The PDK used here is ASAP7 with modified .lib files: the timing, capacitance and power values were changed, while the .lef, .gds and wire RC files are unchanged. All results below are for the modified .lib, and differ from what the original PDK gives.

--- src/rtl/coin_collector.sv ---
// coin_collector: vending coin/credit FSM with vault balance, change return and owner withdrawal.
// Optional macro COIN_COUNT_EN adds a saturating 16-bit count of accepted coins.
module coin_collector (
    input  logic        clk,
    input  logic        rst_n,
    input  logic        coin_valid,
    input  logic [1:0]  coin_type,
    input  logic        buy,
    input  logic [7:0]  item_price,
    input  logic        cancel,
    input  logic        change_ack,
    input  logic        mode,
    input  logic [10:0] new_machine_money,
`ifdef COIN_COUNT_EN
    output logic [15:0] coin_count,
`endif
    output logic [10:0] machine_money,
    output logic [10:0] credit,
    output logic        dispense,
    output logic        vend_fail,
    output logic        coin_reject,
    output logic        change_valid,
    output logic [10:0] change,
    output logic        busy
);
    typedef enum logic [2:0] {IDLE, COLLECT, VEND, CHANGE, OWNER} state_t;
    state_t state;
    logic [7:0] price;
    logic [10:0] coin_val, sum, rem;
    logic [11:0] vault_sum;
    logic coin_fits, buy_ok;

    always_comb begin
        coin_val = coin_type == 2'd0 ? 11'd1 : coin_type == 2'd1 ? 11'd5 : coin_type == 2'd2 ? 11'd10 : 11'd25;
        sum = credit + coin_val;
        rem = credit - {3'd0, price};
        vault_sum = {1'b0, machine_money} + {4'd0, item_price};
        coin_fits = sum <= 11'd255;
        buy_ok = item_price != 8'd0 && credit >= {3'd0, item_price} && vault_sum <= 12'd2047;
    end

    assign busy = state != IDLE;

    always_ff @(posedge clk or negedge rst_n) begin
        if (!rst_n) begin
            state <= IDLE;
            price <= '0;
            machine_money <= '0;
            credit <= '0;
            change <= '0;
            change_valid <= 1'b0;
            dispense <= 1'b0;
            vend_fail <= 1'b0;
            coin_reject <= 1'b0;
        end else begin
            dispense <= 1'b0;
            vend_fail <= 1'b0;
            coin_reject <= 1'b0;
            case (state)
                IDLE: begin
                    vend_fail <= buy;
                    if (mode) begin
                        coin_reject <= coin_valid;
                        state <= OWNER;
                    end else if (coin_valid) begin
                        credit <= coin_val;
                        state <= COLLECT;
                    end
                end
                COLLECT: begin
                    if (cancel) begin
                        coin_reject <= coin_valid;
                        change_valid <= 1'b1;
                        change <= credit;
                        state <= CHANGE;
                    end else if (buy) begin
                        coin_reject <= coin_valid;
                        if (buy_ok) begin
                            price <= item_price;
                            dispense <= 1'b1;
                            state <= VEND;
                        end else
                            vend_fail <= 1'b1;
                    end else if (coin_valid) begin
                        if (coin_fits)
                            credit <= sum;
                        else
                            coin_reject <= 1'b1;
                    end
                end
                VEND: begin
                    coin_reject <= coin_valid;
                    credit <= rem;
                    machine_money <= machine_money + {3'd0, price};
                    if (rem != 11'd0) begin
                        change_valid <= 1'b1;
                        change <= rem;
                        state <= CHANGE;
                    end else
                        state <= IDLE;
                end
                CHANGE: begin
                    coin_reject <= coin_valid;
                    if (change_ack) begin
                        credit <= '0;
                        change <= '0;
                        change_valid <= 1'b0;
                        state <= IDLE;
                    end
                end
                OWNER: begin
                    coin_reject <= coin_valid;
                    vend_fail <= buy;
                    if (!mode) begin
                        machine_money <= new_machine_money;
                        state <= IDLE;
                    end
                end
                default: state <= IDLE;
            endcase
        end
    end

`ifdef COIN_COUNT_EN
    logic coin_ok;
    assign coin_ok = coin_valid && ((state == IDLE && !mode) || (state == COLLECT && !cancel && !buy && coin_fits));

    always_ff @(posedge clk or negedge rst_n) begin
        if (!rst_n)
            coin_count <= '0;
        else if (coin_ok && coin_count != 16'hFFFF)
            coin_count <= coin_count + 16'd1;
    end
`endif
endmodule

--- config.mk ---
export PLATFORM = asap7
export DESIGN_NAME = coin_collector
export DESIGN_NICKNAME = d
export VERILOG_FILES = /design/src/rtl/coin_collector.sv
export SDC_FILE = /design/constraint.sdc
export NUM_CORES = 1
export LEC_CHECK = 0
export ABC_CLOCK_PERIOD_IN_PS = 800
export BUFFER_PORTS_ARGS = -buffer_cell BUFx4_ASAP7_75t_R
export CAP_MARGIN = 15
export CORE_ASPECT_RATIO = 0.75
export CORE_MARGIN = 1
export CORE_UTILIZATION = 59
export CORNER = TC
export DETAILED_ROUTE_END_ITERATION = 8
export HOLD_SLACK_MARGIN = 5.0
export PLACE_DENSITY = 0.9
export SLEW_MARGIN = 10
export SYNTH_ARGS = -nofsm -noshare
export SYNTH_HDL_FRONTEND = slang
export SYNTH_SLANG_ARGS = --single-unit
export TC_NLDM_LIB_FILES = /design/modified/asap7sc7p5t_AO_RVT_TT_nldm_211120.lib /design/modified/asap7sc7p5t_INVBUF_RVT_TT_nldm_220122.lib /design/modified/asap7sc7p5t_OA_RVT_TT_nldm_211120.lib /design/modified/asap7sc7p5t_SIMPLE_RVT_TT_nldm_211120.lib /design/modified/asap7sc7p5t_SEQ_RVT_TT_nldm_220123.lib
--- constraint.sdc ---
# times in ps, capacitances in fF
create_clock -name clk -period 800 [get_ports clk]
set_input_delay 0 -clock clk [delete_from_list [all_inputs] [get_ports clk]]
set_output_delay 0 -clock clk [all_outputs]
set_load 1 [all_outputs]
--- asap7_excerpts/config.mk ---
# From asap7/config.mk (excerpt)
# A value set with ?= is a default, which the design's own settings replace.
export DONT_USE_CELLS          = *x1p*_ASAP7* *xp*_ASAP7*
export DONT_USE_CELLS          += SDF* ICG*
export PLACE_DENSITY ?= 0.60
export MIN_ROUTING_LAYER       ?= M2
export MIN_CLK_ROUTING_LAYER   ?= M4
export MAX_ROUTING_LAYER       ?= M7
--- asap7_excerpts/tech.lef ---
# From asap7/lef/asap7_tech_1x_201209.lef (excerpt)
LAYER M2
  TYPE ROUTING ;
  DIRECTION HORIZONTAL ;
  WIDTH 0.018 ;
  PITCH 0.045 0.036 ;
END M2
LAYER M3
  TYPE ROUTING ;
  DIRECTION VERTICAL ;
  PITCH 0.036 ;
  WIDTH 0.018 ;
END M3
LAYER M4
  TYPE ROUTING ;
  DIRECTION HORIZONTAL ;
  PITCH 0.048 ;
  WIDTH 0.024 ;
END M4
LAYER M5
  TYPE ROUTING ;
  DIRECTION VERTICAL ;
  PITCH 0.048 ;
  WIDTH 0.024 ;
END M5
LAYER M6
  TYPE ROUTING ;
  DIRECTION HORIZONTAL ;
  PITCH 0.064 ;
  WIDTH 0.032 ;
END M6
LAYER M7
  TYPE ROUTING ;
  DIRECTION VERTICAL ;
  PITCH 0.064 ;
  WIDTH 0.032 ;
  TYPE ROUTING ;
  DIRECTION VERTICAL ;
END M7
# From asap7/lef/asap7sc7p5t_28_R_1x_220121a.lef (excerpt)
SITE asap7sc7p5t
  CLASS CORE ;
  SIZE 0.054 BY 0.270 ;
END asap7sc7p5t
--- asap7_excerpts/setRC.tcl ---
# From asap7/setRC.tcl (excerpt)
# kohm/um and fF/um, for estimates until the routed wires are extracted.
set_layer_rc -layer M2 -resistance 4.62311E-02 -capacitance 1.84542E-01
set_layer_rc -layer M3 -resistance 3.63251E-02 -capacitance 1.53955E-01
set_layer_rc -layer M4 -resistance 2.03083E-02 -capacitance 1.89434E-01
set_layer_rc -layer M5 -resistance 1.93005E-02 -capacitance 1.71593E-01
set_layer_rc -layer M6 -resistance 1.18619E-02 -capacitance 1.76146E-01
set_layer_rc -layer M7 -resistance 1.25311E-02 -capacitance 1.47030E-01
set_wire_rc -signal -resistance 3.23151E-02 -capacitance 1.73323E-01
set_wire_rc -clock -resistance 5.13971E-02 -capacitance 1.44549E-01
--- asap7_excerpts/modified/cells.lib ---
/* Modified .lib (not the original ASAP7 values) */
/* Excerpt of the modified library that the flow read. It holds, for a selection of cell families,
   the type with the most total area after synthesis of the first run. It also covers part of the
   worst setup path after layout of the first run. Delay tables are given for some arcs of that
   path, cut to the rows and columns near its slews and loads. Where several tables fit an arc's
   edges, the slowest sets its delay; tables that set no delay on this path are left out. Further
   tables are examples, with their first few index points only. Units and nominal conditions, the
   same in each file, are given once. Other cells, attributes and tables are omitted. */
/* /design/modified/asap7sc7p5t_AO_RVT_TT_nldm_211120.lib (modified) */
library (asap7sc7p5t_AO_RVT_TT_nldm_211120) {
  delay_model : table_lookup;
  capacitive_load_unit (1,ff);
  leakage_power_unit : "1pW";
  time_unit : "1ps";
  voltage_unit : "1V";
  input_threshold_pct_fall : 50;
  input_threshold_pct_rise : 50;
  nom_voltage : 0.7;
  output_threshold_pct_fall : 50;
  output_threshold_pct_rise : 50;
  slew_lower_threshold_pct_fall : 10;
  slew_lower_threshold_pct_rise : 10;
  slew_upper_threshold_pct_fall : 90;
  slew_upper_threshold_pct_rise : 90;
  lu_table_template (delay_template_7x7_x1) {
    variable_1 : input_net_transition;
    variable_2 : total_output_net_capacitance;
  }
  power_lut_template (power_template_7x7_x1) {
    variable_1 : input_transition_time;
    variable_2 : total_output_net_capacitance;
  }
  cell (AO21x1_ASAP7_75t_R) {
    area : 0.08748;
    leakage_power () {
      value : 237.813;
    }
    pin (Y) {
      direction : output;
      function : "(A1 * A2) + (B)";
      max_capacitance : 46.08;
      timing () {
        related_pin : "B";
        timing_sense : positive_unate;
        timing_type : combinational;
        when : "(!A1 * A2)";
        cell_rise (delay_template_7x7_x1) {
          index_1 ("10, 20, 40, 80");
          index_2 ("0.72, 1.44");
          values ( \
            "28.8572, 34.6059", \
            "34.3784, 40.1446", \
            "42.0911, 47.9488", \
            "52.5647, 58.5681" \
          );
        }
      }
      internal_power () {
        related_pin : "B";
        when : "(!A1 * !A2)";
        rise_power (power_template_7x7_x1) {
          index_1 ("5, 10, 20");
          index_2 ("0.72, 1.44");
          values ( \
            "0.0737826, 0.076742", \
            "0.0707458, 0.073538", \
            "0.0677703, 0.0701236" \
          );
        }
      }
    }
    pin (A1) {
      direction : input;
      capacitance : 0.589387;
    }
    pin (A2) {
      direction : input;
      capacitance : 0.604221;
    }
    pin (B) {
      direction : input;
      capacitance : 0.604981;
    }
  }
}
/* /design/modified/asap7sc7p5t_INVBUF_RVT_TT_nldm_220122.lib (modified) */
library (asap7sc7p5t_INVBUF_RVT_TT_nldm_211120) {
  lu_table_template (delay_template_7x7_x1) {
    variable_1 : input_net_transition;
    variable_2 : total_output_net_capacitance;
  }
  cell (BUFx2_ASAP7_75t_R) {
    area : 0.0729;
    leakage_power () {
      value : 200.546;
    }
    pin (Y) {
      direction : output;
      function : "A";
      max_capacitance : 92.16;
      timing () {
        related_pin : "A";
        timing_sense : positive_unate;
        timing_type : combinational;
        cell_rise (delay_template_7x7_x1) {
          index_1 ("5, 10, 20");
          index_2 ("1.44, 2.88, 5.76");
          values ( \
            "22.795, 27.258, 35.3002", \
            "25.1878, 29.557, 37.7466", \
            "29.5362, 33.935, 41.9417" \
          );
        }
      }
    }
    pin (A) {
      direction : input;
      capacitance : 0.641135;
    }
  }
  cell (INVx1_ASAP7_75t_R) {
    area : 0.04374;
    leakage_power () {
      value : 74.6918;
    }
    pin (Y) {
      direction : output;
      function : "!A";
      max_capacitance : 46.08;
      timing () {
        related_pin : "A";
        timing_sense : negative_unate;
        timing_type : combinational;
        cell_rise (delay_template_7x7_x1) {
          index_1 ("10, 20");
          index_2 ("1.44, 2.88");
          values ( \
            "16.2623, 24.2381", \
            "21.376, 29.6304" \
          );
        }
      }
    }
    pin (A) {
      direction : input;
      capacitance : 0.576533;
    }
  }
}
/* /design/modified/asap7sc7p5t_OA_RVT_TT_nldm_211120.lib (modified) */
library (asap7sc7p5t_OA_RVT_TT_nldm_211120) {
  lu_table_template (delay_template_7x7_x1) {
    variable_1 : input_net_transition;
    variable_2 : total_output_net_capacitance;
  }
  power_lut_template (power_template_7x7_x1) {
    variable_1 : input_transition_time;
    variable_2 : total_output_net_capacitance;
  }
  cell (OA21x2_ASAP7_75t_R) {
    area : 0.10206;
    leakage_power () {
      value : 485.454;
    }
    pin (Y) {
      direction : output;
      function : "(A1 * B) + (A2 * B)";
      max_capacitance : 92.16;
      timing () {
        related_pin : "A1";
        timing_sense : positive_unate;
        timing_type : combinational;
        cell_rise (delay_template_7x7_x1) {
          index_1 ("5, 10");
          index_2 ("1.44, 2.88, 5.76");
          values ( \
            "22.5073, 26.4426, 33.2728", \
            "24.1302, 28.0628, 34.8846" \
          );
        }
      }
      internal_power () {
        related_pin : "B";
        when : "(!A1 * A2)";
        rise_power (power_template_7x7_x1) {
          index_1 ("5, 10");
          index_2 ("1.44, 2.88, 5.76");
          values ( \
            "0.156185, 0.163733, 0.17139", \
            "0.152855, 0.160175, 0.168029" \
          );
        }
      }
    }
    pin (A1) {
      direction : input;
      capacitance : 0.52695;
    }
    pin (A2) {
      direction : input;
      capacitance : 0.555646;
    }
    pin (B) {
      direction : input;
      capacitance : 0.544021;
    }
  }
}
/* /design/modified/asap7sc7p5t_SIMPLE_RVT_TT_nldm_211120.lib (modified) */
library (asap7sc7p5t_SIMPLE_RVT_TT_nldm_211120) {
  lu_table_template (delay_template_7x7_x1) {
    variable_1 : input_net_transition;
    variable_2 : total_output_net_capacitance;
  }
  cell (AND2x2_ASAP7_75t_R) {
    area : 0.08748;
    leakage_power () {
      value : 357.989;
    }
    pin (Y) {
      direction : output;
      function : "(A * B)";
      max_capacitance : 92.16;
    }
    pin (A) {
      direction : input;
      capacitance : 0.512326;
    }
    pin (B) {
      direction : input;
      capacitance : 0.557901;
    }
  }
  cell (AND4x1_ASAP7_75t_R) {
    area : 0.10206;
    pin (Y) {
      direction : output;
      function : "(A * B * C * D)";
      max_capacitance : 46.08;
      timing () {
        related_pin : "D";
        timing_sense : positive_unate;
        timing_type : combinational;
        cell_rise (delay_template_7x7_x1) {
          index_1 ("20, 40, 80");
          index_2 ("0.72, 1.44, 2.88");
          values ( \
            "49.3653, 55.7612, 66.5047", \
            "53.3705, 59.851, 70.6321", \
            "59.3909, 65.995, 77.0248" \
          );
        }
      }
    }
    pin (A) {
      direction : input;
      capacitance : 0.630297;
    }
    pin (B) {
      direction : input;
      capacitance : 0.585672;
    }
    pin (C) {
      direction : input;
      capacitance : 0.582262;
    }
    pin (D) {
      direction : input;
      capacitance : 0.601846;
    }
  }
  cell (MAJx2_ASAP7_75t_R) {
    area : 0.13122;
    leakage_power () {
      value : 526.998;
    }
    pin (Y) {
      direction : output;
      function : "(A * B) + (A * C) + (B * C)";
      max_capacitance : 92.16;
      timing () {
        related_pin : "C";
        timing_sense : positive_unate;
        timing_type : combinational;
        when : "(!A * B)";
        cell_fall (delay_template_7x7_x1) {
          index_1 ("10, 20, 40, 80");
          index_2 ("1.44, 2.88");
          values ( \
            "37.0583, 41.6452", \
            "40.7719, 45.3599", \
            "47.5001, 52.0736", \
            "57.587, 62.3723" \
          );
        }
      }
    }
    pin (A) {
      direction : input;
      capacitance : 0.615547;
    }
    pin (B) {
      direction : input;
      capacitance : 1.16154;
    }
    pin (C) {
      direction : input;
      capacitance : 0.98778;
    }
  }
  cell (NAND2x1_ASAP7_75t_R) {
    area : 0.08748;
    leakage_power () {
      value : 193.419;
    }
    pin (Y) {
      direction : output;
      function : "(!A) + (!B)";
      max_capacitance : 46.08;
      timing () {
        related_pin : "A";
        timing_sense : negative_unate;
        timing_type : combinational;
        cell_rise (delay_template_7x7_x1) {
          index_1 ("5, 10, 20");
          index_2 ("0.72, 1.44, 2.88");
          values ( \
            "17.226, 22.1466, 31.7438", \
            "20.0735, 25.1556, 34.7209", \
            "26.1462, 31.1325, 40.8162" \
          );
        }
      }
    }
    pin (A) {
      direction : input;
      capacitance : 0.940674;
    }
    pin (B) {
      direction : input;
      capacitance : 0.940814;
    }
  }
  cell (NOR2x1_ASAP7_75t_R) {
    area : 0.08748;
    leakage_power () {
      value : 109.144;
    }
    pin (Y) {
      direction : output;
      function : "(!A * !B)";
      max_capacitance : 46.08;
      timing () {
        related_pin : "B";
        timing_sense : negative_unate;
        timing_type : combinational;
        cell_rise (delay_template_7x7_x1) {
          index_1 ("40, 80");
          index_2 ("1.44, 2.88");
          values ( \
            "35.9285, 49.0347", \
            "46.3901, 63.8894" \
          );
        }
      }
    }
    pin (A) {
      direction : input;
      capacitance : 0.901224;
    }
    pin (B) {
      direction : input;
      capacitance : 0.915462;
    }
  }
  cell (OR2x2_ASAP7_75t_R) {
    area : 0.08748;
    pin (Y) {
      direction : output;
      function : "(A) + (B)";
      max_capacitance : 92.16;
      timing () {
        related_pin : "B";
        timing_sense : positive_unate;
        timing_type : combinational;
        cell_fall (delay_template_7x7_x1) {
          index_1 ("40, 80, 160");
          index_2 ("1.44, 2.88");
          values ( \
            "61.5423, 67.9725", \
            "77.0618, 83.7791", \
            "98.2411, 105.52" \
          );
        }
      }
    }
    pin (A) {
      direction : input;
      capacitance : 0.496583;
    }
    pin (B) {
      direction : input;
      capacitance : 0.510349;
    }
  }
  cell (OR3x1_ASAP7_75t_R) {
    area : 0.08748;
    leakage_power () {
      value : 257.833;
    }
    pin (Y) {
      direction : output;
      function : "(A) + (B) + (C)";
      max_capacitance : 46.08;
    }
    pin (A) {
      direction : input;
      capacitance : 0.579679;
    }
    pin (B) {
      direction : input;
      capacitance : 0.542001;
    }
    pin (C) {
      direction : input;
      capacitance : 0.542281;
    }
  }
  cell (TIEHIx1_ASAP7_75t_R) {
    area : 0.04374;
    leakage_power () {
      value : 2.21839;
    }
    pin (H) {
      direction : output;
      function : "1";
    }
  }
  cell (XNOR2x2_ASAP7_75t_R) {
    area : 0.16038;
    leakage_power () {
      value : 489.632;
    }
    pin (Y) {
      direction : output;
      function : "(A * B) + (!A * !B)";
      max_capacitance : 92.16;
      timing () {
        related_pin : "A";
        timing_sense : positive_unate;
        timing_type : combinational;
        when : "B";
        cell_rise (delay_template_7x7_x1) {
          index_1 ("5, 10");
          index_2 ("1.44, 2.88, 5.76");
          values ( \
            "35.0802, 41.0005, 51.1676", \
            "36.9299, 42.8494, 53.0184" \
          );
        }
      }
    }
    pin (A) {
      direction : input;
      capacitance : 0.982382;
    }
    pin (B) {
      direction : input;
      capacitance : 0.949751;
    }
  }
}
/* /design/modified/asap7sc7p5t_SEQ_RVT_TT_nldm_220123.lib (modified) */
library (asap7sc7p5t_SEQ_RVT_TT_nldm_220123) {
  lu_table_template (delay_template_7x7) {
    variable_1 : input_net_transition;
    variable_2 : total_output_net_capacitance;
  }
  power_lut_template (passive_power_template_7x1) {
    variable_1 : input_transition_time;
  }
  cell (DFFASRHQNx1_ASAP7_75t_R) {
    area : 0.37908;
    leakage_power () {
      value : 522.285;
    }
    pin (QN) {
      direction : output;
      function : "IQN";
      max_capacitance : 46.08;
      timing () {
        related_pin : "CLK";
        timing_sense : non_unate;
        timing_type : rising_edge;
        cell_fall (delay_template_7x7) {
          index_1 ("40, 80");
          index_2 ("2.88, 5.76");
          values ( \
            "82.6523, 96.894", \
            "91.3664, 105.612" \
          );
        }
      }
    }
    pin (CLK) {
      direction : input;
      capacitance : 0.560108;
      internal_power () {
        when : "(!D * !RESETN * !SETN * !QN)";
        rise_power (passive_power_template_7x1) {
          index_1 ("5, 10");
          values ( \
            "0.296386, 0.29316" \
          );
        }
      }
    }
    pin (D) {
      direction : input;
      capacitance : 0.679632;
    }
    pin (RESETN) {
      direction : input;
      capacitance : 0.895146;
    }
    pin (SETN) {
      direction : input;
      capacitance : 1.30613;
    }
    ff (IQN,IQNN) {
      clear : "!SETN";
      clocked_on : "CLK";
      next_state : "!D";
      preset : "!RESETN";
    }
  }
}
Results with the modified .lib:
### The excerpt's cells in the synthesized netlist of the first run

Cells by type:

| cell type | number | total area (µm²) |
|---|---|---|
| DFFASRHQNx1 | 48 | 18.196 |
| AO21x1 | 34 | 2.974 |
| OA21x2 | 27 | 2.756 |
| XNOR2x2 | 16 | 2.566 |
| NAND2x1 | 28 | 2.449 |
| INVx1 | 52 | 2.274 |
| MAJx2 | 13 | 1.706 |
| AND2x2 | 19 | 1.662 |
| OR3x1 | 12 | 1.050 |
| BUFx2 | 12 | 0.875 |
| OR2x2 | 10 | 0.875 |
| NOR2x1 | 9 | 0.787 |
| AND4x1 | 2 | 0.204 |
| TIEHIx1 | 1 | 0.044 |
| other types (35) | 150 | 19.202 |
| total | 433 | 57.620 |

### Slew, load and delay along the final worst setup path of the first run

Loads are pin plus wire capacitance. Wire resistance can move a delay away from a plain table lookup.

| start of the path | value |
|---|---|
| path type | flip-flop to flip-flop |
| clock arrival at the launching flip-flop | 83.0 ps |

Arc by arc:

| cell type | arc | edge in and out | wire delay to the input (ps) | input transition (ps) | output load (fF) | arc delay (ps) |
|---|---|---|---|---|---|---|
| DFFASRHQNx1 | CLK->QN | rise->fall | 0.0 | 40.1 | 3.98 | 87.9 |
| OR2x2 | B->Y | fall->fall | 0.3 | 49.7 | 1.57 | 65.9 |
| FAx1 | CI->CON | fall->rise | 0.1 | 23.4 | 0.62 | 30.1 |
| INVx1 | A->Y | rise->fall | 0.0 | 59.0 | 1.69 | 30.8 |
| FAx1 | CI->CON | fall->rise | 0.2 | 35.3 | 2.23 | 52.0 |
| INVx1 | A->Y | rise->fall | 0.1 | 86.5 | 1.14 | 30.2 |
| MAJx2 | C->Y | fall->fall | 0.1 | 35.2 | 1.24 | 45.2 |
| MAJx2 | C->Y | fall->fall | 0.1 | 16.6 | 2.44 | 42.5 |
| MAJx2 | C->Y | fall->fall | 0.4 | 22.9 | 1.35 | 41.4 |
| MAJx2 | C->Y | fall->fall | 0.2 | 16.9 | 0.97 | 38.1 |
| INVx1 | A->Y | fall->rise | 0.1 | 17.3 | 1.76 | 21.8 |
| FAx1 | CI->CON | rise->fall | 0.2 | 27.9 | 3.13 | 45.8 |
| NOR2x1 | B->Y | fall->rise | 0.6 | 77.5 | 2.77 | 61.6 |
| AND4x1 | D->Y | rise->rise | 0.1 | 77.5 | 0.66 | 58.4 |
| AO21x1 | B->Y | rise->rise | 0.0 | 23.7 | 0.50 | 34.0 |
| AO22x1 | A2->Y | rise->rise | 0.0 | 19.6 | 0.74 | 48.7 |

| at the end point | value |
|---|---|
| arrival | 820.1 ps |
| required time | 866.8 ps |
| path slack | 46.6 ps |

Results with the modified .lib:
==> results of run 1 <==
-- sequential cells by signal, summed over array words and instances (netlist names) --
register / cells
state: 3
vend_fail: 1
machine_money: 11
dispense: 1
change_valid: 1
coin_reject: 1
credit: 11
price: 8
change: 11
-- cells in the final DEF (no fill, tap or decap), types with 15 or more instances in the layout --
cell type,count
AND2x2,19
AND3x1,16
AO21x1,34
AO22x1,15
BUFx2,39
BUFx4,70
DFFASRHQNx1,48
INVx1,52
NAND2x1,28
OA21x2,27
TIEHIx1,48
XNOR2x2,16
-- routing by layer --
| layer | GRT usage, % | vias up | routed length, um |
|---|---|---|---|
| M1 | - | 1741 | - |
| M2 | 28.30 | 2642 | 453 |
| M3 | 23.65 | 452 | 666 |
| M4 | 3.219 | 55 | 188 |
| M5 | 2.622 | 0 | 45 |
| M6 | 0 | 0 | 0 |
| M7 | 0 | - | 0 |
-- cell type report --
class | instances | area (um2)
Clock buffer | 5 | 0.5103
Tie cell | 48 | 2.100
Sequential cell | 48 | 18.20
Fill cell | 462 | 24.77
Timing Repair Buffer | 109 | 10.00
Multi-Input combinational cell | 301 | 34.29
Inverter | 61 | 3.033
Clock inverter | 3 | 0.2041
Tap cell | 62 | 1.808
-- power groups by stage --
stage | logic (W) | registers [W] | clock network, W
6_report | 0.000536 | 0.000192 | 0.0000428
5_1_grt | 0.000557 | 0.000194 | 0.0000445
4_1_cts | 0.000531 | 0.000191 | 0.0000429
3_5_place_dp | 0.000525 | 0.000194 | 0
3_3_place_gp | 0.000518 | 0.000192 | 0
2_1_floorplan | 0.000456 | 0.000170 | 0
-- cell families after synthesis --
logic type	after synthesis	synth area share (%)
flip-flops	48	31.58
AO/OA/AOI/OAI	147	29.88
buffers and inverters	83	8.831
other	1	0.07591
XOR/XNOR	24	6.705
adder cells (fa/ha/maj)	22	5.845
AND/OR/NAND/NOR	108	17.08
-- through the flow --
| step | utilization [%] | power, W | hold WS [ps] |
|---|---|---|---|
| floorplan | - | 0.0006255 | -22.43 |
| global placement | 69.97 | 0.0007102 | 47.70 |
| detailed placement | 69.97 | 0.0007193 | 48.66 |
| CTS | 73.75 | 0.0007653 | 5.255 |
| global route | 73.90 | 0.0007958 | 7.560 |
| finish | 73.90 | 0.0007701 | 8.000 |
-- path summary, 6_finish.rpt --
kind | to | startpoint | cells after the start
setup / recovery | machine_money[10] | price[0] | 15
hold / removal | machine_money[3] | mode | 4
setup reg to reg | machine_money[10] | price[0] | 15
hold reg to reg | change[9] | change[9] | 1
max in group asynchronous | change[9] | rst_n | 5
min in group asynchronous | machine_money[6] | rst_n | 5
-- critical path, cell delays in order, from the launching register on --
cell and delay [ps]:
DFFASRHQNx1 88, OR2x2 66, FAx1 30, INVx1 31, FAx1 52, INVx1 30
MAJx2 45, MAJx2 43, MAJx2 41, MAJx2 38, INVx1 22, FAx1 46
NOR2x1 62, AND4x1 58, AO21x1 34, AO22x1 49
==> summary.txt, run 1 <==
Outcome
  – Outcome: finished clean

Place
  – Placed cell areas: roughly 66 um2
  – Number of cells after detailed placement: between 500 and 600
  – Buffers added on ports: 65
  – Placer's final routability congestion estimate: a little over 0.6
  – HPWL after detailed placement: ~1000 um
  – Worst setup slack before clock tree synthesis: between 50 and 60 ps

Synthesis
  – Sequential fraction of the synthesis area: a little under a third
  – Share of Yosys cell area claimed by the top area cell type: 31.58%
  – Register bit count reported by yosys: between 40 and 50
  – Summed instance area of the synthesized netlist: 57.62 um2
  – Main synth FF type: DFFASRHQNx1
  – Number of warnings reported in the yosys synthesis log: 1
  – Share of async-settable or async-resettable flops after synthesis: 100.0%
  – Cells after synthesis: ~430
  – Commonest cells in the netlist: INVx1, DFFASRHQNx1, AO21x1
  – Average footprint of a synthesized cell: between 0.1 and 0.15 um2
  – Synth unique cells: 49
  – Largest cells by area after synthesis: DFFASRHQNx1, AO21x1, OA21x2
  – Cell with the most instances after synthesis: INVx1
  – Yosys top cell by area: DFFASRHQNx1

Setup path
  – Arrival time reported for the critical path endpoint: approximately 800 ps
  – Required @ worst endpoint: ~870 ps
  – Maximum fanout count along the critical path: 5
  – Slack of the worst reg-to-reg path: between 40 and 50 ps
  – Category of the critical setup timing path: reg -> reg
  – Type of origin of the critical path: register
  – Crit path capture type: register

Timing
  – Worst-case setup margin in the final layout: roughly 47 ps
  – Final sum of negative setup slack: 0 ps
  – RSZ-0062 raised after global routing: no
  – Max-slew headroom: between 20% and 30%
  – Hold Vio Cnt, Final: 0
  – Final period util: between 90% and 100%
  – Slew at the pin closest to its max-slew limit: between 200 and 250 ps
  – Setup violations, final: 0
  – Max Fclk: about 1300 MHz
  – Setup clock skew after layout: a little under 5 ps
  – Slew Limit Fails: 0
  – Clock period minus worst slack: between 700 and 800 ps

Route
  – Via count normalized by instance count: approximately 7.7
  – Drt first-iter violations: approximately 140
  – Final routed wirelength across all metal layers: around 1.4 mm
  – Count of nets left with antenna violations after detail routing: 0
  – Average wire per cell in the routed design: between 2 and 2.5 um
  – DRC viols: 0
  – First drt pass iteration count: 4
  – Total via count in the routed design: slightly below 5000

Cells and area
  – Fraction of final layout cells sized beyond drive strength 1: between 40% and 50%
  – Layout Cells excl Fill: around 640
  – Area growth, synth to finish: 21.74%
  – N_diodes: 0
  – NumNets Final: between 600 and 700
  – Final instance area: about 70 um2

Min path
  – Worst Hold Class: in -> reg

CTS
  – Clock latency reported for the late side of the worst-skew pair: between 80 and 90 ps
  – Post-CTS setup buffer count: 0
  – Clock transition at the registers of the reported paths: about 40 ps
  – Hold buffer count at CTS: 38
  – Maximum level of the CTS H-tree: 2
  – Clock buffer count from CTS: 5
  – Maximum count of clock buffers along a single path: 2
  – Total clock sinks: 48
  – CTS root buffer: BUFx4
  – TritonCTS clock tree: done

Die
  – Area of the die: 141.6 um2
  – Core area: 94.92 um2
  – Die X: 13.41 um
  – Total number of placement rows: 31
  – Top-level port count: 66
  – Height of the chip: 10.56 um
  – Initial cell density of the core: about three fifths

Pwr
  – Int Power: roughly 0.00044 W
  – Static leakage: 98.25 nW
  – Gate power share: 69.6%
  – P_sw: around 0.00033 W
  – Pwr Density: about 11000 nW/um2
  – Net switching share of the total power: roughly 43%
  – Worst supply voltage drop on vdd: between 2 and 3 mV
  – Relative contribution of the clock network to total power: 5.6%
  – Portion of total power attributed to sequential cells: 24.9%

GRT
  – Overall fraction of global-route tracks in use: between 10% and 20%
  – Maximum number of pins on one net before global-route repair: 49
  – Number of global-route vias before repair: about 4400
  – Overflow after GRT: 0
  – Global-route wire length before repair: between 2 and 2.5 mm

Job
  – MaxCap Viol Count: 0
Note: power is estimated with default switching activity, not from simulation.
==> run 2, diff against run 1 <==
--- a/config.mk
+++ b/config.mk
@@ -12,6 +12,7 @@
 export CORE_MARGIN = 1
 export CORE_UTILIZATION = 59
 export CORNER = TC
+export CTS_BUF_LIST = BUFx16f_ASAP7_75t_R
 export DETAILED_ROUTE_END_ITERATION = 8
 export HOLD_SLACK_MARGIN = 5.0
 export PLACE_DENSITY = 0.9
Results with the modified .lib:
==> run 2 against run 1 <==
Against the previous run:
- fmax is 0.45% higher
- sequential share of layout area is 0.42 points higher
- critical path depth stayed put
- critical path type unchanged
- hold slack worse by 3.8 ps
- die area stayed put
- global-route usage is 0.38 points lower
- cell count is 4.6% lower
- largest cell class unchanged
==> summary.txt, run 2 (synthesis results as in run 1) <==
Die
  – Die X: 13.41 um (unchanged)
  – Core area: 94.92 um2 (unchanged)
  – Height of the chip: 10.56 um (unchanged)
  – Top-level port count: 66 (unchanged)
  – Total number of placement rows: 31 (unchanged)
  – Area of the die: 141.6 um2 (unchanged)
  – Initial cell density of the core: 60.71% (unchanged)

GRT
  – Number of global-route vias before repair: 4273 (-3.9%)
  – Maximum number of pins on one net before global-route repair: 49 (unchanged)
  – Overall fraction of global-route tracks in use: 11.49% (-0.38 points)
  – Overflow after GRT: 0 (unchanged)
  – Global-route wire length before repair: 2.104 mm (-3.2%)

Route
  – Detailed-routed wire length on M4: 176 um (-6.4%)
  – DRC viols: 0 (unchanged)
  – Sum of M3 wire segment lengths after detailed routing: 633 um (-5.0%)
  – Average wire per cell in the routed design: 2.155 um (+1.4%)
  – Highest routing layer actually used: M5
  – Via count normalized by instance count: 7.776 (+1.3%)
  – M2 routed wirelength after detailed routing: 458 um (+1.1%)
  – Drt first-iter violations: 123 (-12%)
  – First drt pass iteration count: 4 (unchanged)
  – Count of nets left with antenna violations after detail routing: 0 (unchanged)
  – Total via count in the routed design: 4728 (-3.3%)
  – Final routed wirelength across all metal layers: 1.310 mm (-3.2%)

Timing
  – Worst-case setup margin in the final layout: 49.97 ps (+3.335 ps)
  – RSZ-0062 raised after global routing: no
  – Clock period minus worst slack: 750.0 ps (-3.335 ps)
  – Max Fclk: 1333 MHz (+0.45%)
  – Setup violations, final: 0 (unchanged)
  – Max-slew headroom: 24.44% (-1.3 points)
  – Setup clock skew after layout: 4.971 ps (+0.02638 ps)
  – Final sum of negative setup slack: 0 ps (unchanged)
  – Final period util: 93.75% (-0.42 points)
  – Slew at the pin closest to its max-slew limit: 241.8 ps (+4.097 ps)
  – Slew Limit Fails: 0 (unchanged)
  – Hold Vio Cnt, Final: 0 (unchanged)

Cells and area
  – N_diodes: 0 (unchanged)
  – Largest registers in the final layout: change: 11 flops, credit: 11 flops, machine_money: 11 flops
  – Most frequent cells in the layout: BUFx4, INVx1, DFFASRHQNx1, TIEHIx1, AO21x1
  – Fillers: 476 (+3.0%)
  – Final instance area: 69.02 um2 (-1.6%)
  – NumNets Final: 579 (-4.8%)
  – Most common library cell in the layout ignoring fill and taps: BUFx4
  – Fraction of final layout cells sized beyond drive strength 1: 40.66% (-3.0 points)
  – Area growth, synth to finish: 19.79%
  – Final core utilization: 72.72% (-1.2 points)

Setup path
  – Required @ worst endpoint: 837 ps (-30 ps)
  – Crit path capture type: register
  – Maximum fanout count along the critical path: 5 (unchanged)
  – Arrival time reported for the critical path endpoint: 787 ps (-33 ps)
  – Category of the critical setup timing path: reg -> reg
  – Type of origin of the critical path: register

Place
  – Placer's final routability congestion estimate: 0.6134 (unchanged)
  – Buffers added on ports: 65 (unchanged)
  – Placed cell areas: 66.41 um2 (unchanged)
  – Worst setup slack before clock tree synthesis: 55.99 ps (unchanged)
  – HPWL after detailed placement: 993 um (unchanged)

CTS
  – CTS root buffer: BUFx16f
  – Total clock sinks: 48 (unchanged)
  – TritonCTS clock tree: done
  – Clock buffer count from CTS: 5 (unchanged)
  – Maximum level of the CTS H-tree: 2 (unchanged)
  – Maximum count of clock buffers along a single path: 2 (unchanged)
  – Post-CTS resize count: 0
  – Clock latency reported for the late side of the worst-skew pair: 60 ps (-24 ps)
  – Clock transition at the registers of the reported paths: 17 ps (-23 ps)

Pwr
  – Static leakage: 97.93 nW (-0.33%)
  – Worst supply voltage drop on vdd: 2.889 mV (+2.0%)
  – Pwr Density: 11750 nW/um2 (+7.0%)

Job
  – MaxCap Viol Count: 0 (unchanged)

Outcome
  – Outcome: finished clean

Min path
  – Worst Hold Class: in -> async
==> run 2: cell types whose count changed in the layout (fill, tap and decap cells not counted), sizes merged <==
| cell | before | now |
|---|---|---|
| BUF | 114 | 85 |
==> run 2: area by class of cell <==
cell class / count / area (um2) / area share [%]
well taps: 62 / 1.808 / 2.619
repair buffers: 80 / 7.786 / 11.28
clock buffers: 5 / 1.604 / 2.324
flip-flops and latches: 48 / 18.20 / 26.36
inverters: 61 / 3.033 / 4.394
clock inverters: 3 / 0.2041 / 0.2957
tie cells: 48 / 2.100 / 3.042
multi-input cells: 301 / 34.29 / 49.68
==> run 2: what timing repair did <==
item                                   CTS  global route
hold buffers                            11             0
setup buffers                            0             0
endpoints found under the hold margin   58             0
setup endpoints to repair                0             0
==> run 2: final timing paths <==
path | from | end | slack [ps] | cells past startpoint
setup / recovery | price[0] | machine_money[10] | 50 | 15
hold / removal | rst_n | machine_money[6] | 4 | 2
setup reg to reg | price[0] | machine_money[10] | 50 | 15
hold reg to reg | change[9] | change[9] | 74 | 1
max in group asynchronous | rst_n | change[9] | 752 | 2
min in group clk | change_ack | change_valid | 12 | 3
==> run 2: per-stage QoR <==
stage / power, W / std cells / hold slack [ps]
2_1_floorplan: 0.0006255 / 480 / -22.43
3_3_place_gp: 0.0007102 / 589 / 47.70
3_5_place_dp: 0.0007193 / 589 / 48.66
4_1_cts: 0.0008077 / 608 / 5.365
5_1_grt: 0.0008372 / 608 / 8.436
6_report: 0.0008110 / 608 / 4.224
==> run 2: layer usage <==
layer,up-vias,GRT usage [%]
M7,-,0
M6,0,0
M5,0,2.532
M4,58,3.417
M3,399,22.30
M2,2588,27.81
M1,1683,-
==> run 2: power breakdown <==
group / total [W] / internal, W / switching [W]
registers: 0.000193 / 0.000136 / 0.0000568
logic: 0.000531 / 0.000288 / 0.000243
clock network: 0.0000868 / 0.0000543 / 0.0000325
total: 0.000811 / 0.000478 / 0.000332
==> run 2: critical path, cell delays in order (launching register included) <==
cell	delay, ps
DFFASRHQNx1	80
OR2x2	66
FAx1	30
INVx1	30
FAx1	52
INVx1	30
MAJx2	45
MAJx2	43
MAJx2	42
MAJx2	38
INVx1	22
FAx1	45
NOR2x1	61
AND4x1	58
AO21x1	34
AO22x1	49
==> run 3, diff against run 2 <==
--- a/config.mk
+++ b/config.mk
@@ -5,6 +5,7 @@
 export SDC_FILE = /design/constraint.sdc
 export NUM_CORES = 1
 export LEC_CHECK = 0
+export ABC_AREA = 1
 export ABC_CLOCK_PERIOD_IN_PS = 800
 export BUFFER_PORTS_ARGS = -buffer_cell BUFx4_ASAP7_75t_R
 export CAP_MARGIN = 15
Results with the modified .lib:
==> run 3 against run 2 <==
Against the previous run:
- critical path depth grew 2
- highest routed layer unchanged
- hold slack lost 0.91 ps
- area after synthesis grew 13%
- combinational power shrank 1%
- largest power group unchanged
- critical endpoint unchanged
- largest cell class unchanged
- register-to-register slack lost 2 ps
- setup slack lost 1.9 ps
- global-route usage grew 0.082 points
- cell count grew 22%
==> summary.txt, run 3 <==
Setup path
  – R2R Path End: machine_money[10]
  – Type of origin of the critical path: register
  – Crit Reg-Reg Startpoint: price[0]
  – Startpoint of the most critical setup path: price[0]
  – Crit path capture type: register
  – Length in cells of the worst reg-to-reg path: 17 (+2)
  – Critical path's largest stage delay: 71 ps (-10 ps)
  – Cell with the biggest individual delay on the critical path: DFFASRHQNx1
  – Required @ worst endpoint: 833 ps (-4 ps)
  – Worst path cell trace: INVx1 > NAND2x1 > FAx1 > INVx1 > FAx1 > AO21x1 > INVx1 > AO22x1 > NOR2x1 > OA22x2 > FAx1 > INVx1 > NAND2x1 > NOR2x1 > AND3x1 > AO21x1 > AOI22x1
  – Arrival time reported for the critical path endpoint: 785 ps (-2 ps)
  – Family with the most delay on the worst path: compound AO/OA/AOI/OAI gates
  – Maximum fanout count along the critical path: 3 (-2)
  – Timing endpoint of the critical path: machine_money[10]
  – Slack of the worst reg-to-reg path: 48 ps (-2 ps)
  – Most prevalent standard cell on the critical path: INVx1
  – Critical path buffers and inverters: 4 (+1)
  – Category of the critical setup timing path: reg -> reg
  – Worst path depth: 17 (+2)

Cells and area
  – Area growth, synth to finish: 18.51%
  – Most frequent cells in the layout: INVx1, OAI21x1, BUFx4
  – NumNets Final: 710 (+23%)
  – Final core utilization: 71.62% (-1.1 points)
  – Most common library cell in the layout ignoring fill and taps: INVx1
  – Final instance area: 77.19 um2 (+12%)
  – N_diodes: 0 (unchanged)
  – Fraction of final layout cells sized beyond drive strength 1: 23.96% (-17 points)
  – Largest registers in the final layout: change: 11 flops, credit: 11 flops, machine_money: 11 flops

Die
  – Initial cell density of the core: 60.43% (-0.28 points)
  – Die X: 14.13 um (+5.4%)
  – Top-level port count: 66 (unchanged)
  – Area of the die: 156.8 um2 (+11%)
  – Total number of placement rows: 33 (+6.5%)
  – Core area: 107.8 um2 (+14%)
  – Height of the chip: 11.10 um (+5.1%)

Route
  – Detailed-routed wire length on M4: 189 um (+7.4%)
  – First drt pass iteration count: 2 (-2)
  – Count of nets left with antenna violations after detail routing: 0 (unchanged)
  – DRC viols: 0 (unchanged)
  – M2 routed wirelength after detailed routing: 512 um (+12%)
  – Via count normalized by instance count: 6.978 (-10%)
  – Sum of M3 wire segment lengths after detailed routing: 696 um (+10%)
  – Total via count in the routed design: 5178 (+9.5%)
  – Average wire per cell in the routed design: 1.933 um (-10%)
  – Drt first-iter violations: 88 (-28%)
  – Final routed wirelength across all metal layers: 1.434 mm (+9.5%)

Timing
  – Final period util: 93.99% (+0.23 points)
  – Setup violations, final: 0 (unchanged)
  – Slew Limit Fails: 0 (unchanged)
  – Max-slew headroom: 34.24% (+9.8 points)
  – Setup clock skew after layout: 5.552 ps (+0.5803 ps)
  – Slew at the pin closest to its max-slew limit: 210.4 ps (-31.34 ps)
  – Clock period minus worst slack: 751.9 ps (+1.871 ps)
  – RSZ-0062 raised after global routing: no
  – Hold Vio Cnt, Final: 0 (unchanged)
  – Max Fclk: 1330 MHz (-0.25%)
  – Final sum of negative setup slack: 0 ps (unchanged)

Place
  – Placer's final routability congestion estimate: 0.5526 (-9.9%)
  – Placed cell areas: 74.66 um2 (+12%)
  – Buffers added on ports: 65 (unchanged)
  – HPWL after detailed placement: 1.136 mm (+14%)

Synthesis
  – Average footprint of a synthesized cell: 0.1167 um2 (-12%)
  – Summed instance area of the synthesized netlist: 65.13 um2 (+13%)
  – Cells after synthesis: 558 (+29%)
  – Share of Yosys cell area claimed by the top area cell type: 27.94% (-3.6 points)
  – Register bit count reported by yosys: 48 (unchanged)
  – Largest cells by area after synthesis: DFFASRHQNx1, OAI21x1, INVx1
  – Share of async-settable or async-resettable flops after synthesis: 100.0% (unchanged)
  – Yosys top cell by area: DFFASRHQNx1
  – Synth unique cells: 39 (-20%)
  – Cell with the most instances after synthesis: INVx1
  – Commonest cells in the netlist: INVx1, OAI21x1, NAND2x1
  – Sequential fraction of the synthesis area: 27.94% (-3.6 points)
  – Main synth FF type: DFFASRHQNx1
  – Number of warnings reported in the yosys synthesis log: 1 (unchanged)

Outcome
  – Outcome: finished clean

CTS
  – Total clock sinks: 48 (unchanged)
  – TritonCTS clock tree: done
  – Clock transition at the registers of the reported paths: 16 ps (about the same)
  – Post-CTS resize count: 0 (unchanged)
  – Post-CTS setup buffer count: 0 (unchanged)
  – Maximum level of the CTS H-tree: 2 (unchanged)
  – Clock latency reported for the late side of the worst-skew pair: 60 ps (about the same)
  – CTS root buffer: BUFx16f
  – Maximum count of clock buffers along a single path: 2 (unchanged)
  – Clock buffer count from CTS: 5 (unchanged)

Job
  – MaxCap Viol Count: 0 (unchanged)

GRT
  – Global-route wire length before repair: 2.351 mm (+12%)
  – Number of global-route vias before repair: 4887 (+14%)
  – Overflow after GRT: 0 (unchanged)
  – Overall fraction of global-route tracks in use: 11.57% (+0.082 points)
  – Maximum number of pins on one net before global-route repair: 49 (unchanged)

Pwr
  – Pwr Density: 10020 nW/um2 (-15%)
  – Net switching share of the total power: 48.09% (+7.1 points)
  – Gate power share: 67.7% (+2.2 points)
  – P_sw: 0.0003719 W (+12%)
  – Portion of total power attributed to sequential cells: 21.2% (-2.6 points)
  – Overall power of the completed layout: 0.0007732 W (-4.7%)
  – Relative contribution of the clock network to total power: 11.1% (+0.4 points)
  – Static leakage: 111.6 nW (+14%)
  – Worst supply voltage drop on vdd: 3.314 mV (+15%)
  – Int Power: 0.0004013 W (-16%)

Min path
  – Worst Hold Class: in -> async
[run 3: cell types whose count changed in the layout (fill, tap and decap cells not counted), sizes merged, moves of 7 or more]
cell | previous run | this run
OAI21 | 14 | 103
INV | 64 | 142
NAND2 | 29 | 64
NOR2 | 9 | 40
OA21 | 27 | 9
AO221 | 15 | 1
AND2 | 19 | 8
MAJ | 16 | 6
AO22 | 16 | 7
AOI21 | 9 | 1
XNOR2 | 16 | 8
OA211 | 10 | 3
OAI22 | 2 | 9
[run 3: metrics by stage]
stage / worst slack [ps] / cells / hold WS (ps)
after global placement: 74.20 / 724 / 41.02
after floorplan: 101.5 / 605 / -22.43
final: 48.10 / 742 / 3.311
after CTS: 52.86 / 742 / 6.287
after global routing: 17.39 / 742 / 10.37
after detailed placement: 57.17 / 724 / 41.14
[run 3: cells by family after synthesis]
| family | after synthesis | share of synthesized area [%] |
|---|---|---|
| adder cells (fa/ha/maj) | 12 | 3.089 |
| buffers and inverters | 157 | 12.40 |
| AO/OA/AOI/OAI | 170 | 29.93 |
| AND/OR/NAND/NOR | 150 | 21.65 |
| other | 1 | 0.06716 |
| XOR/XNOR | 20 | 4.925 |
| flip-flops | 48 | 27.94 |
[run 3: layout make-up]
| class | count | area (um2) |
|---|---|---|
| multi-input combinational | 352 | 38.81 |
| fill | 548 | 30.59 |
| sequential | 48 | 18.20 |
| timing repair buffer | 81 | 7.932 |
| inverter | 140 | 6.503 |
| tie | 48 | 2.100 |
| tap | 66 | 1.925 |
| clock buffer | 5 | 1.604 |
| clock inverter | 2 | 0.1166 |
[run 3: layer usage]
metal	part of all wire (%)	GRT usage, %	vias to the layer above
M1	-	-	1934
M2	36	28.63	2804
M3	49	22.85	395
M4	13	2.651	45
M5	2.5	2.264	0
M6	0	0	0
M7	0	0	-
[run 3: power groups by stage]
stage | clock network [W] | logic, W | registers (W)
2_1_floorplan | 0 | 0.000435 | 0.000153
3_3_place_gp | 0 | 0.000509 | 0.000164
3_5_place_dp | 0 | 0.000518 | 0.000165
4_1_cts | 0.0000854 | 0.000522 | 0.000164
5_1_grt | 0.0000876 | 0.000548 | 0.000166
6_report | 0.0000857 | 0.000524 | 0.000164
[run 3: worst min-delay path by stage]
stage,from,to,slack (ps),cells after the start
4_1_cts,rst_n,change_valid,6,2
5_1_grt,rst_n,change[0],10,2
3_5_place_dp,coin_valid,coin_reject,41,2
6_report,rst_n,change_valid,3,2
3_3_place_gp,coin_valid,coin_reject,41,2
2_1_floorplan,rst_n,change[0],-22,0
[run 3: repair_timing]
action,4_1_cts,5_1_grt
hold endpoints to repair,57,0
setup endpoints to repair,0,0
hold buffers,11,0
